The PDK used here is ASAP7 with modified .lib files: the timing, capacitance and power values were changed, while the .lef, .gds and wire RC files are unchanged. All results below are for the modified .lib, and differ from what the original PDK gives.

<file path="src/rtl/pipe_stall_ctrl.sv">
// Pipeline stall controller.
// Freezes the front end on read-after-write and branch hazards, redirects
// the PC when a taken branch resolves, and counts stalled cycles. A sticky
// watchdog flag is raised if the pipe stays held for too long.
module pipe_stall_ctrl #(
  parameter int MAX_STALL = 64,
  parameter int CNT_W     = 32
) (
  input  logic             clk,
  input  logic             rst,
  input  logic             rw_stall,
  input  logic             jb_stall,
  input  logic             jb_resolve,
  input  logic             jb_taken,
  input  logic [31:0]      jb_target,
  input  logic             clr_stats,
  output logic             if_hold,
  output logic             dec_bubble,
  output logic             pc_load,
  output logic [31:0]      pc_load_addr,
  output logic             flush_if,
  output logic [CNT_W-1:0] stall_cnt,
  output logic             deadlock
);

  localparam int RUN_W = $clog2(MAX_STALL + 1);

  typedef enum logic [1:0] {
    RUN      = 2'd0,
    RW_WAIT  = 2'd1,
    JB_WAIT  = 2'd2,
    REDIRECT = 2'd3
  } state_t;

  state_t           state;
  state_t           state_next;
  logic             hold;
  logic             take_branch;
  logic [RUN_W-1:0] run_cnt;

  assign take_branch = (state == JB_WAIT) && jb_resolve && jb_taken;

  // Hold is combinational on the current inputs so the PC freezes in the same cycle the hazard appears
  always_comb begin
    hold = 1'b0;
    if (!rst && (state != REDIRECT)) begin
      hold = rw_stall || jb_stall || ((state == JB_WAIT) && !jb_resolve);
    end
  end

  assign if_hold    = hold;
  assign dec_bubble = hold;
  assign pc_load    = !rst && (state == REDIRECT);
  assign flush_if   = !rst && (state == REDIRECT);

  // Next-state logic; branch hazards take priority and REDIRECT lasts exactly one cycle
  always_comb begin
    state_next = state;
    unique case (state)
      RUN: begin
        if (jb_stall)      state_next = JB_WAIT;
        else if (rw_stall) state_next = RW_WAIT;
      end
      RW_WAIT: begin
        if (jb_stall)       state_next = JB_WAIT;
        else if (!rw_stall) state_next = RUN;
      end
      JB_WAIT: begin
        if (jb_resolve) state_next = jb_taken ? REDIRECT : RUN;
      end
      REDIRECT: begin
        state_next = RUN;
      end
      default: begin
        state_next = RUN;
      end
    endcase
  end

  // State register
  always_ff @(posedge clk) begin
    if (rst) state <= RUN;
    else     state <= state_next;
  end

  // Capture the redirect target only when a taken branch resolves while waiting on it
  always_ff @(posedge clk) begin
    if (rst)              pc_load_addr <= 32'h0;
    else if (take_branch) pc_load_addr <= jb_target;
  end

  // Cumulative stall counter; clear wins over increment and the count saturates instead of wrapping
  always_ff @(posedge clk) begin
    if (rst || clr_stats)                  stall_cnt <= '0;
    else if (hold && (stall_cnt != '1))    stall_cnt <= stall_cnt + CNT_W'(1);
  end

  // Length of the current unbroken hold run, saturating at the watchdog limit
  always_ff @(posedge clk) begin
    if (rst)                                    run_cnt <= '0;
    else if (!hold)                             run_cnt <= '0;
    else if (run_cnt != RUN_W'(MAX_STALL))      run_cnt <= run_cnt + RUN_W'(1);
  end

  // Sticky watchdog: set on the edge the run reaches the limit, only reset clears it
  always_ff @(posedge clk) begin
    if (rst)                                           deadlock <= 1'b0;
    else if (hold && (run_cnt == RUN_W'(MAX_STALL - 1))) deadlock <= 1'b1;
  end

endmodule

</file>
<file path="config.mk">
export PLATFORM = asap7
export DESIGN_NAME = pipe_stall_ctrl
export DESIGN_NICKNAME = d
export VERILOG_FILES = /design/src/rtl/pipe_stall_ctrl.sv
export SDC_FILE = /design/constraint.sdc
export NUM_CORES = 1
export LEC_CHECK = 0
export BC_NLDM_LIB_FILES = /design/modified/asap7sc7p5t_AO_RVT_FF_nldm_211120.lib /design/modified/asap7sc7p5t_INVBUF_RVT_FF_nldm_220122.lib /design/modified/asap7sc7p5t_OA_RVT_FF_nldm_211120.lib /design/modified/asap7sc7p5t_SIMPLE_RVT_FF_nldm_211120.lib /design/modified/asap7sc7p5t_SEQ_RVT_FF_nldm_220123.lib
export BUFFER_PORTS_ARGS = -buffer_cell BUFx2_ASAP7_75t_R
export CORE_ASPECT_RATIO = 2
export CORE_UTILIZATION = 45
export CORNER = BC
export DETAILED_ROUTE_END_ITERATION = 8
export GPL_ROUTABILITY_DRIVEN = 1
export PLACE_DENSITY = 0.81
export SLEW_MARGIN = 5
export SYNTH_ARGS = -nofsm -noshare
export SYNTH_HDL_FRONTEND = slang
export SYNTH_SLANG_ARGS = --single-unit
</file>
<file path="constraint.sdc">
# times in ps, capacitances in fF
create_clock -name clk -period 521 [get_ports clk]
set_clock_uncertainty 5 [all_clocks]
set_input_delay 104.2 -clock clk [delete_from_list [all_inputs] [get_ports clk]]
set_output_delay 104.2 -clock clk [all_outputs]
set_load 0.5 [all_outputs]
</file>
<file path="asap7_excerpts/config.mk">
# From asap7/config.mk (excerpt)
# The design's config.mk overrides what is set with ?=.
export DONT_USE_CELLS          = *x1p*_ASAP7* *xp*_ASAP7*
export DONT_USE_CELLS          += SDF* ICG*
export MIN_ROUTING_LAYER       ?= M2
export MIN_CLK_ROUTING_LAYER   ?= M4
export MAX_ROUTING_LAYER       ?= M7
</file>
<file path="asap7_excerpts/tech.lef">
# From asap7/lef/asap7_tech_1x_201209.lef (excerpt)
LAYER M2
  TYPE ROUTING ;
  DIRECTION HORIZONTAL ;
  WIDTH 0.018 ;
  PITCH 0.045 0.036 ;
END M2
LAYER M3
  TYPE ROUTING ;
  DIRECTION VERTICAL ;
  PITCH 0.036 ;
  WIDTH 0.018 ;
END M3
LAYER M4
  TYPE ROUTING ;
  DIRECTION HORIZONTAL ;
  PITCH 0.048 ;
  WIDTH 0.024 ;
END M4
LAYER M5
  TYPE ROUTING ;
  DIRECTION VERTICAL ;
  PITCH 0.048 ;
  WIDTH 0.024 ;
END M5
LAYER M6
  TYPE ROUTING ;
  DIRECTION HORIZONTAL ;
  PITCH 0.064 ;
  WIDTH 0.032 ;
END M6
LAYER M7
  TYPE ROUTING ;
  DIRECTION VERTICAL ;
  PITCH 0.064 ;
  WIDTH 0.032 ;
  TYPE ROUTING ;
  DIRECTION VERTICAL ;
END M7
# From asap7/lef/asap7sc7p5t_28_R_1x_220121a.lef (excerpt)
SITE asap7sc7p5t
  CLASS CORE ;
  SIZE 0.054 BY 0.270 ;
END asap7sc7p5t
</file>
<file path="asap7_excerpts/setRC.tcl">
# From asap7/setRC.tcl (excerpt)
# Resistance in kohm and capacitance in fF, per um of wire. Final timing uses extracted values instead.
set_layer_rc -layer M2 -resistance 4.62311E-02 -capacitance 1.84542E-01
set_layer_rc -layer M3 -resistance 3.63251E-02 -capacitance 1.53955E-01
set_layer_rc -layer M4 -resistance 2.03083E-02 -capacitance 1.89434E-01
set_layer_rc -layer M5 -resistance 1.93005E-02 -capacitance 1.71593E-01
set_layer_rc -layer M6 -resistance 1.18619E-02 -capacitance 1.76146E-01
set_layer_rc -layer M7 -resistance 1.25311E-02 -capacitance 1.47030E-01
set_wire_rc -signal -resistance 3.23151E-02 -capacitance 1.73323E-01
set_wire_rc -clock -resistance 5.13971E-02 -capacitance 1.44549E-01
</file>
<file path="asap7_excerpts/modified/cells.lib">
/* modified .lib (not the original values) */
/* An excerpt, not the whole library; the values are the modified ones that the flow read. It holds,
   for a selection of cell families, the type with the most total area after synthesis of run 1.
   Some cells of the worst setup path after synthesis of run 1 are included. Some of that path's
   arcs have their delay table, with only the index points near the path's slews and loads. Of an
   arc's conditions, only those that set its delay on the path are kept. The other tables are
   samples, cut to their first index points. Units and nominal conditions, the same in each file,
   are given once. Everything else is left out. */
/* /design/modified/asap7sc7p5t_AO_RVT_FF_nldm_211120.lib (modified) */
library (asap7sc7p5t_AO_RVT_FF_nldm_211120) {
  delay_model : table_lookup;
  capacitive_load_unit (1,ff);
  leakage_power_unit : "1pW";
  time_unit : "1ps";
  voltage_unit : "1V";
  input_threshold_pct_fall : 50;
  input_threshold_pct_rise : 50;
  nom_voltage : 0.77;
  output_threshold_pct_fall : 50;
  output_threshold_pct_rise : 50;
  slew_lower_threshold_pct_fall : 10;
  slew_lower_threshold_pct_rise : 10;
  slew_upper_threshold_pct_fall : 90;
  slew_upper_threshold_pct_rise : 90;
  lu_table_template (delay_template_7x7_x1) {
    variable_1 : input_net_transition;
    variable_2 : total_output_net_capacitance;
  }
  cell (AO221x1_ASAP7_75t_R) {
    area : 0.1458;
    pin (Y) {
      direction : output;
      function : "(A1 * A2) + (B1 * B2) + (C)";
      max_capacitance : 46.08;
      timing () {
        related_pin : "C";
        timing_sense : positive_unate;
        timing_type : combinational;
        when : "(A1 * !A2 * B1 * !B2)";
        cell_fall (delay_template_7x7_x1) {
          index_1 ("5, 10");
          index_2 ("0.72, 1.44");
          values ( \
            "11.9577, 13.4202", \
            "12.5988, 14.0665" \
          );
        }
      }
    }
    pin (A1) {
      direction : input;
      capacitance : 0.430006;
      rise_capacitance : 0.423842;
      fall_capacitance : 0.430006;
    }
    pin (A2) {
      direction : input;
      capacitance : 0.401974;
      rise_capacitance : 0.399642;
      fall_capacitance : 0.401974;
    }
    pin (B1) {
      direction : input;
      capacitance : 0.467757;
      rise_capacitance : 0.467745;
      fall_capacitance : 0.467757;
    }
    pin (B2) {
      direction : input;
      capacitance : 0.440821;
      rise_capacitance : 0.440821;
      fall_capacitance : 0.436659;
    }
    pin (C) {
      direction : input;
      capacitance : 0.438218;
      rise_capacitance : 0.431884;
      fall_capacitance : 0.438218;
    }
  }
  cell (AOI21x1_ASAP7_75t_R) {
    area : 0.11664;
    leakage_power () {
      value : 60.5944;
    }
    pin (Y) {
      direction : output;
      function : "(!A1 * !B) + (!A2 * !B)";
      max_capacitance : 23.04;
    }
    pin (A1) {
      direction : input;
      capacitance : 1.01663;
      rise_capacitance : 1.00309;
      fall_capacitance : 1.01663;
    }
    pin (A2) {
      direction : input;
      capacitance : 0.893611;
      rise_capacitance : 0.892849;
      fall_capacitance : 0.893611;
    }
    pin (B) {
      direction : input;
      capacitance : 1.01813;
      rise_capacitance : 1.01813;
      fall_capacitance : 1.01609;
    }
  }
}
/* /design/modified/asap7sc7p5t_INVBUF_RVT_FF_nldm_220122.lib (modified) */
library (asap7sc7p5t_INVBUF_RVT_FF_nldm_211120) {
  lu_table_template (delay_template_7x7_x1) {
    variable_1 : input_net_transition;
    variable_2 : total_output_net_capacitance;
  }
  power_lut_template (power_template_7x7_x1) {
    variable_1 : input_transition_time;
    variable_2 : total_output_net_capacitance;
  }
  cell (BUFx2_ASAP7_75t_R) {
    area : 0.0729;
    leakage_power () {
      value : 64.3642;
    }
    pin (Y) {
      direction : output;
      function : "A";
      max_capacitance : 92.16;
      timing () {
        related_pin : "A";
        timing_sense : positive_unate;
        timing_type : combinational;
        cell_rise (delay_template_7x7_x1) {
          index_1 ("5, 10");
          index_2 ("1.44, 2.88");
          values ( \
            "12.833, 15.1458", \
            "14.375, 16.6819" \
          );
        }
      }
      internal_power () {
        related_pin : "A";
        rise_power (power_template_7x7_x1) {
          index_1 ("5, 10");
          index_2 ("1.44, 2.88");
          values ( \
            "0.214042, 0.22381", \
            "0.207635, 0.21614" \
          );
        }
      }
    }
    pin (A) {
      direction : input;
      capacitance : 0.438552;
      rise_capacitance : 0.438552;
      fall_capacitance : 0.438297;
    }
  }
  cell (BUFx6f_ASAP7_75t_R) {
    area : 0.1458;
    pin (Y) {
      direction : output;
      function : "A";
      max_capacitance : 184.32;
      timing () {
        related_pin : "A";
        timing_sense : positive_unate;
        timing_type : combinational;
        cell_fall (delay_template_7x7_x1) {
          index_1 ("5, 10, 20");
          index_2 ("2.88, 5.76, 11.52");
          values ( \
            "11.6621, 13.293, 16.0337", \
            "13.3651, 14.9841, 17.745", \
            "16.4406, 18.0847, 20.795" \
          );
        }
      }
    }
    pin (A) {
      direction : input;
      capacitance : 1.0132;
      rise_capacitance : 1.0132;
      fall_capacitance : 1.01051;
    }
  }
  cell (INVx1_ASAP7_75t_R) {
    area : 0.04374;
    leakage_power () {
      value : 26.093;
    }
    pin (Y) {
      direction : output;
      function : "!A";
      max_capacitance : 46.08;
    }
    pin (A) {
      direction : input;
      capacitance : 0.711065;
      rise_capacitance : 0.711025;
      fall_capacitance : 0.711065;
    }
  }
  cell (INVx5_ASAP7_75t_R) {
    area : 0.10206;
    pin (Y) {
      direction : output;
      function : "!A";
      max_capacitance : 184.32;
      timing () {
        related_pin : "A";
        timing_sense : negative_unate;
        timing_type : combinational;
        cell_rise (delay_template_7x7_x1) {
          index_1 ("5, 10");
          index_2 ("2.88, 5.76");
          values ( \
            "2.51824, 3.3756", \
            "3.21309, 4.27311" \
          );
        }
      }
    }
    pin (A) {
      direction : input;
      capacitance : 3.35756;
      rise_capacitance : 3.35756;
      fall_capacitance : 3.35102;
    }
  }
}
/* /design/modified/asap7sc7p5t_OA_RVT_FF_nldm_211120.lib (modified) */
library (asap7sc7p5t_OA_RVT_FF_nldm_211120) {
  lu_table_template (delay_template_7x7_x1) {
    variable_1 : input_net_transition;
    variable_2 : total_output_net_capacitance;
  }
  power_lut_template (power_template_7x7_x1) {
    variable_1 : input_transition_time;
    variable_2 : total_output_net_capacitance;
  }
  cell (OA211x2_ASAP7_75t_R) {
    area : 0.11664;
    leakage_power () {
      value : 94.4882;
    }
    pin (Y) {
      direction : output;
      function : "(A1 * B * C) + (A2 * B * C)";
      max_capacitance : 92.16;
      timing () {
        related_pin : "A1";
        timing_sense : positive_unate;
        timing_type : combinational;
        cell_rise (delay_template_7x7_x1) {
          index_1 ("5, 10, 20");
          index_2 ("1.44, 2.88, 5.76");
          values ( \
            "13.5513, 15.5704, 18.9053", \
            "14.5451, 16.4972, 19.8482", \
            "16.4585, 18.458, 21.7963" \
          );
        }
      }
      internal_power () {
        related_pin : "C";
        when : "(!A1 * A2 * B)";
        rise_power (power_template_7x7_x1) {
          index_1 ("5, 10");
          index_2 ("1.44, 2.88, 5.76");
          values ( \
            "0.159635, 0.163808, 0.170231", \
            "0.158154, 0.162186, 0.168665" \
          );
        }
      }
    }
    pin (A1) {
      direction : input;
      capacitance : 0.411286;
      rise_capacitance : 0.407846;
      fall_capacitance : 0.411286;
    }
    pin (A2) {
      direction : input;
      capacitance : 0.433518;
      rise_capacitance : 0.433251;
      fall_capacitance : 0.433518;
    }
    pin (B) {
      direction : input;
      capacitance : 0.332133;
      rise_capacitance : 0.332133;
      fall_capacitance : 0.327021;
    }
    pin (C) {
      direction : input;
      capacitance : 0.339918;
      rise_capacitance : 0.339918;
      fall_capacitance : 0.333748;
    }
  }
}
/* /design/modified/asap7sc7p5t_SIMPLE_RVT_FF_nldm_211120.lib (modified) */
library (asap7sc7p5t_SIMPLE_RVT_FF_nldm_250407) {
  lu_table_template (delay_template_7x7) {
    variable_1 : input_net_transition;
    variable_2 : total_output_net_capacitance;
  }
  cell (AND3x1_ASAP7_75t_R) {
    area : 0.08748;
    cell_leakage_power : 45.7824;
    leakage_power () {
      value : 45.7824;
    }
    pin (Y) {
      direction : output;
      function : "(A * B * C)";
      max_capacitance : 46.08;
      timing () {
        related_pin : "A";
        timing_sense : positive_unate;
        timing_type : combinational;
        cell_rise (delay_template_7x7) {
          index_1 ("5, 10, 20");
          index_2 ("0.72, 1.44, 2.88");
          values ( \
            "11.5448, 13.4211, 16.625", \
            "12.4651, 14.331, 17.53", \
            "14.2896, 16.1652, 19.3743" \
          );
        }
      }
    }
    pin (A) {
      direction : input;
      capacitance : 0.496525;
      rise_capacitance : 0.495841;
      fall_capacitance : 0.496525;
    }
    pin (B) {
      direction : input;
      capacitance : 0.46546;
      rise_capacitance : 0.46546;
      fall_capacitance : 0.45697;
    }
    pin (C) {
      direction : input;
      capacitance : 0.490517;
      rise_capacitance : 0.490517;
      fall_capacitance : 0.481443;
    }
  }
  cell (NAND2x1_ASAP7_75t_R) {
    area : 0.08748;
    cell_leakage_power : 98.5808;
    leakage_power () {
      value : 98.5808;
    }
    pin (Y) {
      direction : output;
      function : "(!A) + (!B)";
      max_capacitance : 46.08;
      timing () {
        related_pin : "A";
        timing_sense : negative_unate;
        timing_type : combinational;
        cell_rise (delay_template_7x7) {
          index_1 ("5, 10, 20");
          index_2 ("0.72, 1.44");
          values ( \
            "5.11826, 6.43975", \
            "6.20003, 7.52941", \
            "8.11424, 9.69599" \
          );
        }
      }
    }
    pin (A) {
      direction : input;
      capacitance : 0.820025;
      rise_capacitance : 0.820025;
      fall_capacitance : 0.794436;
    }
    pin (B) {
      direction : input;
      capacitance : 0.821218;
      rise_capacitance : 0.819994;
      fall_capacitance : 0.821218;
    }
  }
  cell (NOR3x1_ASAP7_75t_R) {
    area : 0.16038;
    cell_leakage_power : 48.0018;
    leakage_power () {
      value : 48.0018;
    }
    pin (Y) {
      direction : output;
      function : "(!A * !B * !C)";
      max_capacitance : 46.08;
      timing () {
        related_pin : "A";
        timing_sense : negative_unate;
        timing_type : combinational;
        cell_rise (delay_template_7x7) {
          index_1 ("5, 10, 20");
          index_2 ("0.72, 1.44");
          values ( \
            "3.47102, 4.53896", \
            "4.17598, 5.25823", \
            "5.06663, 6.49128" \
          );
        }
      }
    }
    pin (A) {
      direction : input;
      capacitance : 1.5357;
      rise_capacitance : 1.5357;
      fall_capacitance : 1.53066;
    }
    pin (B) {
      direction : input;
      capacitance : 1.49424;
      rise_capacitance : 1.44153;
      fall_capacitance : 1.49424;
    }
    pin (C) {
      direction : input;
      capacitance : 1.4522;
      rise_capacitance : 1.39375;
      fall_capacitance : 1.4522;
    }
  }
  cell (OR3x1_ASAP7_75t_R) {
    area : 0.08748;
    cell_leakage_power : 61.1576;
    leakage_power () {
      value : 61.1576;
    }
    pin (Y) {
      direction : output;
      function : "(A) + (B) + (C)";
      max_capacitance : 46.08;
      timing () {
        related_pin : "A";
        timing_sense : positive_unate;
        timing_type : combinational;
        cell_rise (delay_template_7x7) {
          index_1 ("5, 10, 20");
          index_2 ("0.72, 1.44");
          values ( \
            "8.08828, 9.77354", \
            "9.22768, 10.9151", \
            "10.784, 12.4957" \
          );
        }
      }
    }
    pin (A) {
      direction : input;
      capacitance : 0.490271;
      rise_capacitance : 0.490271;
      fall_capacitance : 0.48935;
    }
    pin (B) {
      direction : input;
      capacitance : 0.45989;
      rise_capacitance : 0.451095;
      fall_capacitance : 0.45989;
    }
    pin (C) {
      direction : input;
      capacitance : 0.484701;
      rise_capacitance : 0.474872;
      fall_capacitance : 0.484701;
    }
  }
  cell (XNOR2x2_ASAP7_75t_R) {
    area : 0.16038;
    cell_leakage_power : 222.286;
    leakage_power () {
      value : 222.286;
    }
    pin (Y) {
      direction : output;
      function : "(A * B) + (!A * !B)";
      max_capacitance : 92.16;
      timing () {
        related_pin : "A";
        timing_sense : non_unate;
        timing_type : combinational;
        cell_rise (delay_template_7x7) {
          index_1 ("5, 10");
          index_2 ("1.44, 2.88");
          values ( \
            "13.0632, 14.4917", \
            "13.7911, 15.223" \
          );
        }
      }
    }
    pin (A) {
      direction : input;
      capacitance : 0.995661;
      rise_capacitance : 0.989764;
      fall_capacitance : 0.995661;
    }
    pin (B) {
      direction : input;
      capacitance : 0.933193;
      rise_capacitance : 0.933193;
      fall_capacitance : 0.84476;
    }
  }
}
/* /design/modified/asap7sc7p5t_SEQ_RVT_FF_nldm_220123.lib (modified) */
library (asap7sc7p5t_SEQ_RVT_FF_nldm_220123) {
  lu_table_template (delay_template_7x7) {
    variable_1 : input_net_transition;
    variable_2 : total_output_net_capacitance;
  }
  power_lut_template (passive_power_template_7x1) {
    variable_1 : input_transition_time;
  }
  cell (DFFHQNx1_ASAP7_75t_R) {
    area : 0.2916;
    leakage_power () {
      value : 128.093;
    }
    pin (QN) {
      direction : output;
      function : "IQN";
      max_capacitance : 46.08;
      timing () {
        related_pin : "CLK";
        timing_sense : non_unate;
        timing_type : rising_edge;
        cell_rise (delay_template_7x7) {
          index_1 ("5, 10");
          index_2 ("0.72, 1.44");
          values ( \
            "21.6031, 23.7352", \
            "22.6098, 24.7164" \
          );
        }
      }
    }
    pin (CLK) {
      direction : input;
      capacitance : 0.412388;
      rise_capacitance : 0.408785;
      fall_capacitance : 0.412388;
      internal_power () {
        when : "(!D * !QN)";
        fall_power (passive_power_template_7x1) {
          index_1 ("5, 10");
          values ( \
            "0.70804, 0.702325" \
          );
        }
      }
    }
    pin (D) {
      direction : input;
      capacitance : 0.490866;
      rise_capacitance : 0.490866;
      fall_capacitance : 0.489212;
    }
    ff (IQN,IQNN) {
      clocked_on : "CLK";
      next_state : "!D";
    }
  }
}
</file>
(results with the modified .lib)
* The excerpt's cells in the synthesized netlist of run 1
Instances and area:
- DFFHQNx1 | count 74, area 21.578 um2
- OA211x2 | count 37, area 4.316 um2
- BUFx2 | count 52, area 3.791 um2
- NAND2x1 | count 43, area 3.762 um2
- INVx1 | count 74, area 3.237 um2
- OR3x1 | count 27, area 2.362 um2
- AND3x1 | count 19, area 1.662 um2
- AOI21x1 | count 9, area 1.050 um2
- NOR3x1 | count 4, area 0.642 um2
- XNOR2x2 | count 4, area 0.642 um2
- BUFx6f | count 4, area 0.583 um2
- AO221x1 | count 1, area 0.146 um2
- INVx5 | count 1, area 0.102 um2
- other types (15) | count 75, area 7.844 um2
- all cells | count 424, area 51.715 um2

* Cell delays on the worst setup path before layout of run 1
Ideal clock, no wire load.
Launch: path kind in2out, input arrival 104.2 ps
Arc by arc:
- BUFx6f | timing arc A to Y, transitions fall to fall, input transition 0.0 ps, fanout 7, load 5.26 fF, arc delay 11.3 ps, arrival at the output 115.5 ps
- AO221x1 | timing arc C to Y, transitions fall to fall, input transition 7.8 ps, fanout 1, load 1.01 fF, arc delay 12.9 ps, arrival at the output 128.4 ps
- BUFx6f | timing arc A to Y, transitions fall to fall, input transition 5.8 ps, fanout 9, load 7.75 fF, arc delay 14.5 ps, arrival at the output 143.0 ps
- INVx5 | timing arc A to Y, transitions fall to rise, input transition 10.0 ps, fanout 8, load 4.79 fF, arc delay 3.9 ps, arrival at the output 146.9 ps
- BUFx2 | timing arc A to Y, transitions rise to rise, input transition 4.7 ps, fanout 1, load 0.50 fF, arc delay 11.2 ps, arrival at the output 158.1 ps
At the end point: data arrival time 158.1 ps, required time 411.8 ps, path slack 253.7 ps

(results with the modified .lib)
==> results of run 1 <==
-- worst max path at each step --
stage                     from                            end  cells past startpoint
CTS                 jb_resolve                     dec_bubble                      5
global route        jb_resolve                     dec_bubble                      5
detailed placement  jb_resolve                     dec_bubble                      5
floorplan                  rst                        if_hold                      5
global placement    jb_resolve  pc_load_addr[21]$_SDFFE_PP0P_                      4
finish              jb_resolve                     dec_bubble                      5
-- layout by cell type, fill, tap and decap left out, types with 6 or more instances in the layout --
master / instances
OR4x1: 14
OAI21x1: 12
OA211x2: 37
DFFHQNx1: 74
AOI21x1: 9
NAND2x1: 43
BUFx2: 108
AND2x2: 8
INVx1: 74
AND3x1: 19
BUFx4: 9
NOR2x1: 6
OR3x1: 27
OR2x2: 10
-- kinds of logic (layout without fill, tap and decap cells) --
logic type / Yosys count / after routing
compound gates: 68 / 68
buf+inv: 135 / 199
simple gates: 141 / 141
flops: 74 / 74
xor+xnor: 6 / 6
-- routing by layer --
metal,wire length (um),share of wire [%]
M2,316,32
M3,510,51
M4,133,13
M7,0,0
M6,0,0
M5,39,3.9
-- worst max-delay path, cell delays in order --
cell and delay (ps):
BUFx2 11, OR2x2 12, AO221x1 23, INVx5 7, BUFx2 13
-- layout make-up --
type | count | share of cell area [%]
Multi-Input combinational cell | 215 | 36.9
Sequential cell | 74 | 36.1
Timing Repair Buffer | 108 | 13.6
Inverter | 75 | 5.59
Tap cell | 110 | 5.37
Clock buffer | 11 | 1.86
Clock inverter | 5 | 0.537
-- report_power, final --
| part | switching [mW] | total, mW | internal, mW |
|---|---|---|---|
| clock network | 0.0643 | 0.114 | 0.0494 |
| registers | 0.00377 | 0.218 | 0.214 |
| logic | 0.0131 | 0.0305 | 0.0174 |
-- registers in the layout (all words and copies together), names as in the netlist --
name	cells
stall_cnt	32
run_cnt	7
deadlock	1
pc_load_addr	32
state	2
-- through the flow --
stage	cell area (um^2)	instances	setup slack [ps]	hold slack (ps)
floorplan	51.7	424	254	15.5
global placement	58.0	581	238	16.1
detailed placement	58.3	582	240	16.3
CTS	59.7	598	239	16.7
global route	59.7	598	237	17.0
finish	59.7	598	240	16.6
==> flow_summary.json, run 1 <==
{
  "status": "finished, final reports clean",
  "p_total_mw": 0.362,
  "tightest_slew_ps": 124,
  "grtUsagem2_pct": 13.5,
  "ys_top_cells_by_area": "DFFHQNx1 (42%), OA211x2 (8.3%), BUFx2 (7.3%), NAND2x1 (7.3%), INVx1 (6.3%)",
  "multi_input_area_um2": 22.0,
  "via_per_inst": 6.05,
  "gp_congestion": 0.571,
  "synthAdderAreaFrac_pct": 0,
  "row_count": 55,
  "grt_pass1_wl_mm": 1.60,
  "antenna-diode-count": 0,
  "grtUsagem4_pct": 4.85,
  "syn2layout_area_growth_pct": 15.5,
  "worst_r2r_endpoint": "stall_cnt[21]$_SDFFE_PP0P_",
  "routedWlPerCell_um": 1.67,
  "ys.flop_type": "DFFHQNx1",
  "hold_path_class": "register to register",
  "grt_max_degree": 37,
  "synth_nets": 463,
  "clk_latency_ps": 44,
  "irDropWorstVdd_uv": 1380,
  "setup_viol": 0,
  "worstPathRequired_ps": 412,
  "htreeDepth": 3,
  "power_density_nw_per_um2": 6070,
  "slew_headroom_pct": 61.4,
  "cp_max_fo": 9,
  "min_from": "deadlock$_SDFFE_PP0P_",
  "synth_comb_area_leader": "simple AND/OR/NAND/NOR gates",
  "ant_nets": 0,
  "setup_tns_ps": 0,
  "cts_root_buf": "BUFx4",
  "grt.total_usage_pct": 7.50,
  "io_pins": 108,
  "clk_path_buf_depth": 2,
  "busiest_layer": "M3",
  "seqCellArea_um2": 21.6,
  "drive_gt1_share_pct": 38.5,
  "num-fill-cells": 572,
  "synth_cells": 424,
  "cts_tree": "built",
  "num-nets-final": 522,
  "clkTransAtPathRegs_ps": 15,
  "initial_core_util_pct": 46.4,
  "grt_pass1_vias": 3547,
  "yosysTopAreaCell": "DFFHQNx1",
  "grt_overflow": 0,
  "finalCritPeriodShare_pct": 54.0,
  "cp.arrival_ps": 172,
  "chipWidth_um": 9.58,
  "hpwl_um": 792,
  "drt-initial-drc-count": 53,
  "routed_wl_um": 999,
  "fmax_mhz": 3550,
  "clkSinkCount": 74,
  "grt_setup_unrepaired": "false",
  "r2r_slack_ps": 346,
  "cts_hold_buf": 0,
  "synth_common_cells": "DFFHQNx1 (74), INVx1 (74), BUFx2 (52), NAND2x1 (43), OA211x2 (37)",
  "ys_seq_elements": 74,
  "final_max_slew_viol_count": 0,
  "synth_compound_area_share_pct": 15.4,
  "port_buffers": 107,
  "core-area_um2": 111,
  "min_period_ps": 281,
  "reg2regPathDepth": 6,
  "dr.pass1.iters": 4,
  "min_to": "deadlock$_SDFFE_PP0P_",
  "num_vias": 3617,
  "cts_resized": 0,
  "yosysSeqAreaShare_pct": 41.7,
  "critical_path_class": "primary input to output pin",
  "synthSimpleGateAreaFrac_pct": 25.3,
  "post-route-drc-count": 0,
  "die_h_um": 17.2,
  "worstSetupStartpointType": "primary input",
  "timing.rr.start": "stall_cnt[25]$_SDFFE_PP0P_",
  "synth_xor_area_share_pct": 1.86,
  "cts_buffers": 9,
  "drv_cap": 0,
  "grtUsagem3_pct": 15.5,
  "syn_avg_cell_area_um2": 0.122,
  "dieArea_um2": 164,
  "hold_viol": 0,
  "cts_setup_buffers": 0,
  "netlist.area_leader.share_pct": 41.7,
  "synth_cell_types": 28,
  "endpoint_kind": "output pin",
  "leakagePower_nw": 30.7,
  "min_path_cells": 1,
  "yosys_warnings": 1,
  "synthesis.area_um2": 51.7,
  "async_flop_share_pct": 0,
  "final_core_util_pct": 53.6
}
(Power assumes the default switching activity.)
==> run 2, diff against run 1 <==
--- a/config.mk
+++ b/config.mk
@@ -5,6 +5,7 @@
 export SDC_FILE = /design/constraint.sdc
 export NUM_CORES = 1
 export LEC_CHECK = 0
+export ABC_AREA = 1
 export BC_NLDM_LIB_FILES = /design/modified/asap7sc7p5t_AO_RVT_FF_nldm_211120.lib /design/modified/asap7sc7p5t_INVBUF_RVT_FF_nldm_220122.lib /design/modified/asap7sc7p5t_OA_RVT_FF_nldm_211120.lib /design/modified/asap7sc7p5t_SIMPLE_RVT_FF_nldm_211120.lib /design/modified/asap7sc7p5t_SEQ_RVT_FF_nldm_220123.lib
 export BUFFER_PORTS_ARGS = -buffer_cell BUFx2_ASAP7_75t_R
 export CORE_ASPECT_RATIO = 2
@@ -12,7 +13,7 @@
 export CORNER = BC
 export DETAILED_ROUTE_END_ITERATION = 8
 export GPL_ROUTABILITY_DRIVEN = 1
-export PLACE_DENSITY = 0.81
+export PLACE_DENSITY = 0.79
 export SLEW_MARGIN = 5
 export SYNTH_ARGS = -nofsm -noshare
 export SYNTH_HDL_FRONTEND = slang
==> constraint.sdc (replaced) <==
# times in ps, capacitances in fF
create_clock -name clk -period 280 [get_ports clk]
set_clock_uncertainty 5 [all_clocks]
set_input_delay 56 -clock clk [delete_from_list [all_inputs] [get_ports clk]]
set_output_delay 56 -clock clk [all_outputs]
set_load 0.5 [all_outputs]
(results with the modified .lib)
==> run 2 against run 1 <==
Net effect: non-clock buffer count stayed put; utilization is 1.3 points lower; design area is 27% higher; die area is 23% higher; highest routed layer unchanged; total power is 96% higher; synthesized area is 28% higher; worst setup slack worse by 170 ps.
==> flow_summary.json, run 2 <==
{
  "ys_top_cells_by_area": "DFFHQNx1 (33%), NOR2x1 (13%), OA21x2 (9.9%), AOI21x1 (8.3%), NAND2x1 (7.9%)",
  "ys.flop_type": "DFFHQNx1",
  "num-nets-final": 702,
  "num-fill-cells": 830,
  "status": "finished, final reports clean",
  "setup_tns_ps": 0,
  "chipWidth_um": 10.6,
  "switching_share_pct": 25.7,
  "tightest_slew_ps": 103,
  "synth_nets": 618,
  "critical_path_class": "register to output pin",
  "grt.total_usage_pct": 9.06,
  "routedWlPerCell_um": 1.82,
  "wl_m2_um": 425,
  "dieArea_um2": 202,
  "synth_cell_types": 23,
  "cts_root_buf": "BUFx4",
  "clkTransAtPathRegs_ps": 18,
  "drt-initial-drc-count": 38,
  "clkSinkCount": 74,
  "grt_overflow": 0,
  "path_cells": "INVx1 > AO21x1 > AOI21x1 > BUFx2",
  "hold_viol": 0,
  "ys_seq_elements": 74,
  "yosys_warnings": 1,
  "syn2layout_area_growth_pct": 14.9,
  "cp.arrival_ps": 148,
  "pwr-share-clk_pct": 31.5,
  "core-area_um2": 145,
  "cpLargestDelayFamily": "flip-flops",
  "async_flop_share_pct": 0,
  "netlist.area_leader.share_pct": 32.7,
  "multi_input_area_um2": 36.0,
  "hpwl_mm": 1.21,
  "setup_viol": 0,
  "grt_pass1_vias": 4839,
  "gp_congestion": 0.615,
  "timing.rr.start": "state[0]$_SDFFE_PP0P_",
  "grt_pass1_wl_mm": 2.30,
  "wl_m3_um": 815,
  "synth_cells": 579,
  "worstSetupStartpointType": "register",
  "p_int_mw": 0.527,
  "cp_max_fo": 20,
  "route.m4.wl_um": 107,
  "layout.cells.most_common_list": "INVx1 (119), BUFx2 (107), NOR2x1 (97), DFFHQNx1 (74), OA21x2 (64)",
  "worst_r2r_endpoint": "stall_cnt[27]$_SDFFE_PP0P_",
  "grt_max_degree": 34,
  "port_buffers": 107,
  "syn_avg_cell_area_um2": 0.114,
  "clk_path_buf_depth": 2,
  "endpoint_kind": "output pin",
  "min_path_cells": 1,
  "yosysMostFrequentCell": "INVx1",
  "synth_common_cells": "INVx1 (119), NOR2x1 (97), DFFHQNx1 (74), OA21x2 (64), NAND2x1 (60)",
  "layout_commonest_cell": "INVx1",
  "worstPathRequired_ps": 219,
  "seqCellArea_um2": 21.6,
  "cts_buffers": 9,
  "fmax_mhz": 4790,
  "drive_gt1_share_pct": 30.1,
  "htreeDepth": 3,
  "grt_setup_unrepaired": "false",
  "combPwrFrac_pct": 11.3,
  "num_vias": 4677,
  "hold_path_class": "register to register",
  "cpPeakStageDelay_ps": 35,
  "power_density_nw_per_um2": 9340,
  "drv_cap": 0,
  "min_period_ps": 209,
  "slew_headroom_pct": 67.9,
  "row_count": 63,
  "finalNonFillerCells": 794,
  "switchingPower_mw": 0.182,
  "leakagePower_nw": 38.3,
  "p_seq_share_pct": 57.2,
  "ant_nets": 0,
  "cts_tree": "built",
  "post-route-drc-count": 0,
  "irDropWorstVdd_uv": 2780,
  "io_pins": 108,
  "via_per_inst": 5.89,
  "dr.pass1.iters": 4,
  "finalCritPeriodShare_pct": 74.5,
  "clk_latency_ps": 45,
  "cts_hold_buf": 0,
  "final_max_slew_viol_count": 0,
  "min_to": "stall_cnt[2]$_SDFFE_PP0P_",
  "die_h_um": 19.1,
  "dp.cells": 778,
  "reg_top3": "pc_load_addr (32), stall_cnt (32), run_cnt (7)",
  "initial_core_util_pct": 45.5,
  "synthesis.area_um2": 66.0,
  "antenna-diode-count": 0,
  "slowest_stage": "DFFHQNx1",
  "yosysSeqAreaShare_pct": 32.7,
  "routed_wl_mm": 1.45,
  "critPathBufInv": 2,
  "yosysTopAreaCell": "DFFHQNx1",
  "min_from": "stall_cnt[2]$_SDFFE_PP0P_",
  "cts_setup_buffers": 0,
  "reg2regPathDepth": 7,
  "cts_resized": 0,
  "r2r_slack_ps": 98
}
[run 2: cell type report]
type / count / share of cell area (%)
repair buffers: 108 / 10.4
multi-input cells: 350 / 47.5
well taps: 126 / 4.84
inverters: 120 / 6.93
clock buffers: 10 / 1.36
flip-flops and latches: 74 / 28.4
clock inverters: 6 / 0.557
[run 2: through the flow]
step           power [mW]  hold slack, ps  setup slack [ps]  utilization, %  area, um^2
2_1_floorplan       0.479            17.9              85.1               -        66.0
3_3_place_gp        0.498            18.5              67.2            51.3        74.4
3_5_place_dp        0.500            19.5              63.1            51.3        74.4
4_1_cts             0.711            19.2              68.8            52.3        75.9
5_1_grt             0.726            18.4              62.9            52.3        75.9
6_report            0.709            19.5              71.3            52.3        75.9
[run 2: worst max-delay path by stage]
stage	startpoint	endpoint	cells past startpoint
after detailed placement	rst	stall_cnt[27]$_SDFFE_PP0P_	7
after CTS	state[0]$_SDFFE_PP0P_	if_hold	4
final	state[0]$_SDFFE_PP0P_	if_hold	4
after global routing	state[0]$_SDFFE_PP0P_	if_hold	4
after floorplan	rst	if_hold	5
after global placement	rst	stall_cnt[30]$_SDFFE_PP0P_	7
[run 2: layer usage]
layer,GRT usage (%),share of wire (%),vias to the layer above
M1,-,-,1936
M2,14.3,29,2432
M3,21.2,56,236
M4,3.34,7.4,73
M5,4.84,6.7,0
M6,0,0,0
M7,0,0,-
[run 2: power groups by stage]
stage	Sequential [mW]	Clock (mW)	Combinational, mW
2_1_floorplan	0.418	0	0.0612
3_5_place_dp	0.420	0	0.0805
6_report	0.405	0.223	0.0805
4_1_cts	0.406	0.225	0.0807
5_1_grt	0.405	0.236	0.0849
3_3_place_gp	0.419	0	0.0789
[run 2: kinds of logic after synthesis]
kind of cell	count (synthesis)	share of synthesized area (%)
AOI/OAI and AO/OA	150	24.6
and+or+nand+nor	195	28.7
buffers and inverters	155	12.8
DFF	74	32.7
xor gates and xnor gates	5	1.21
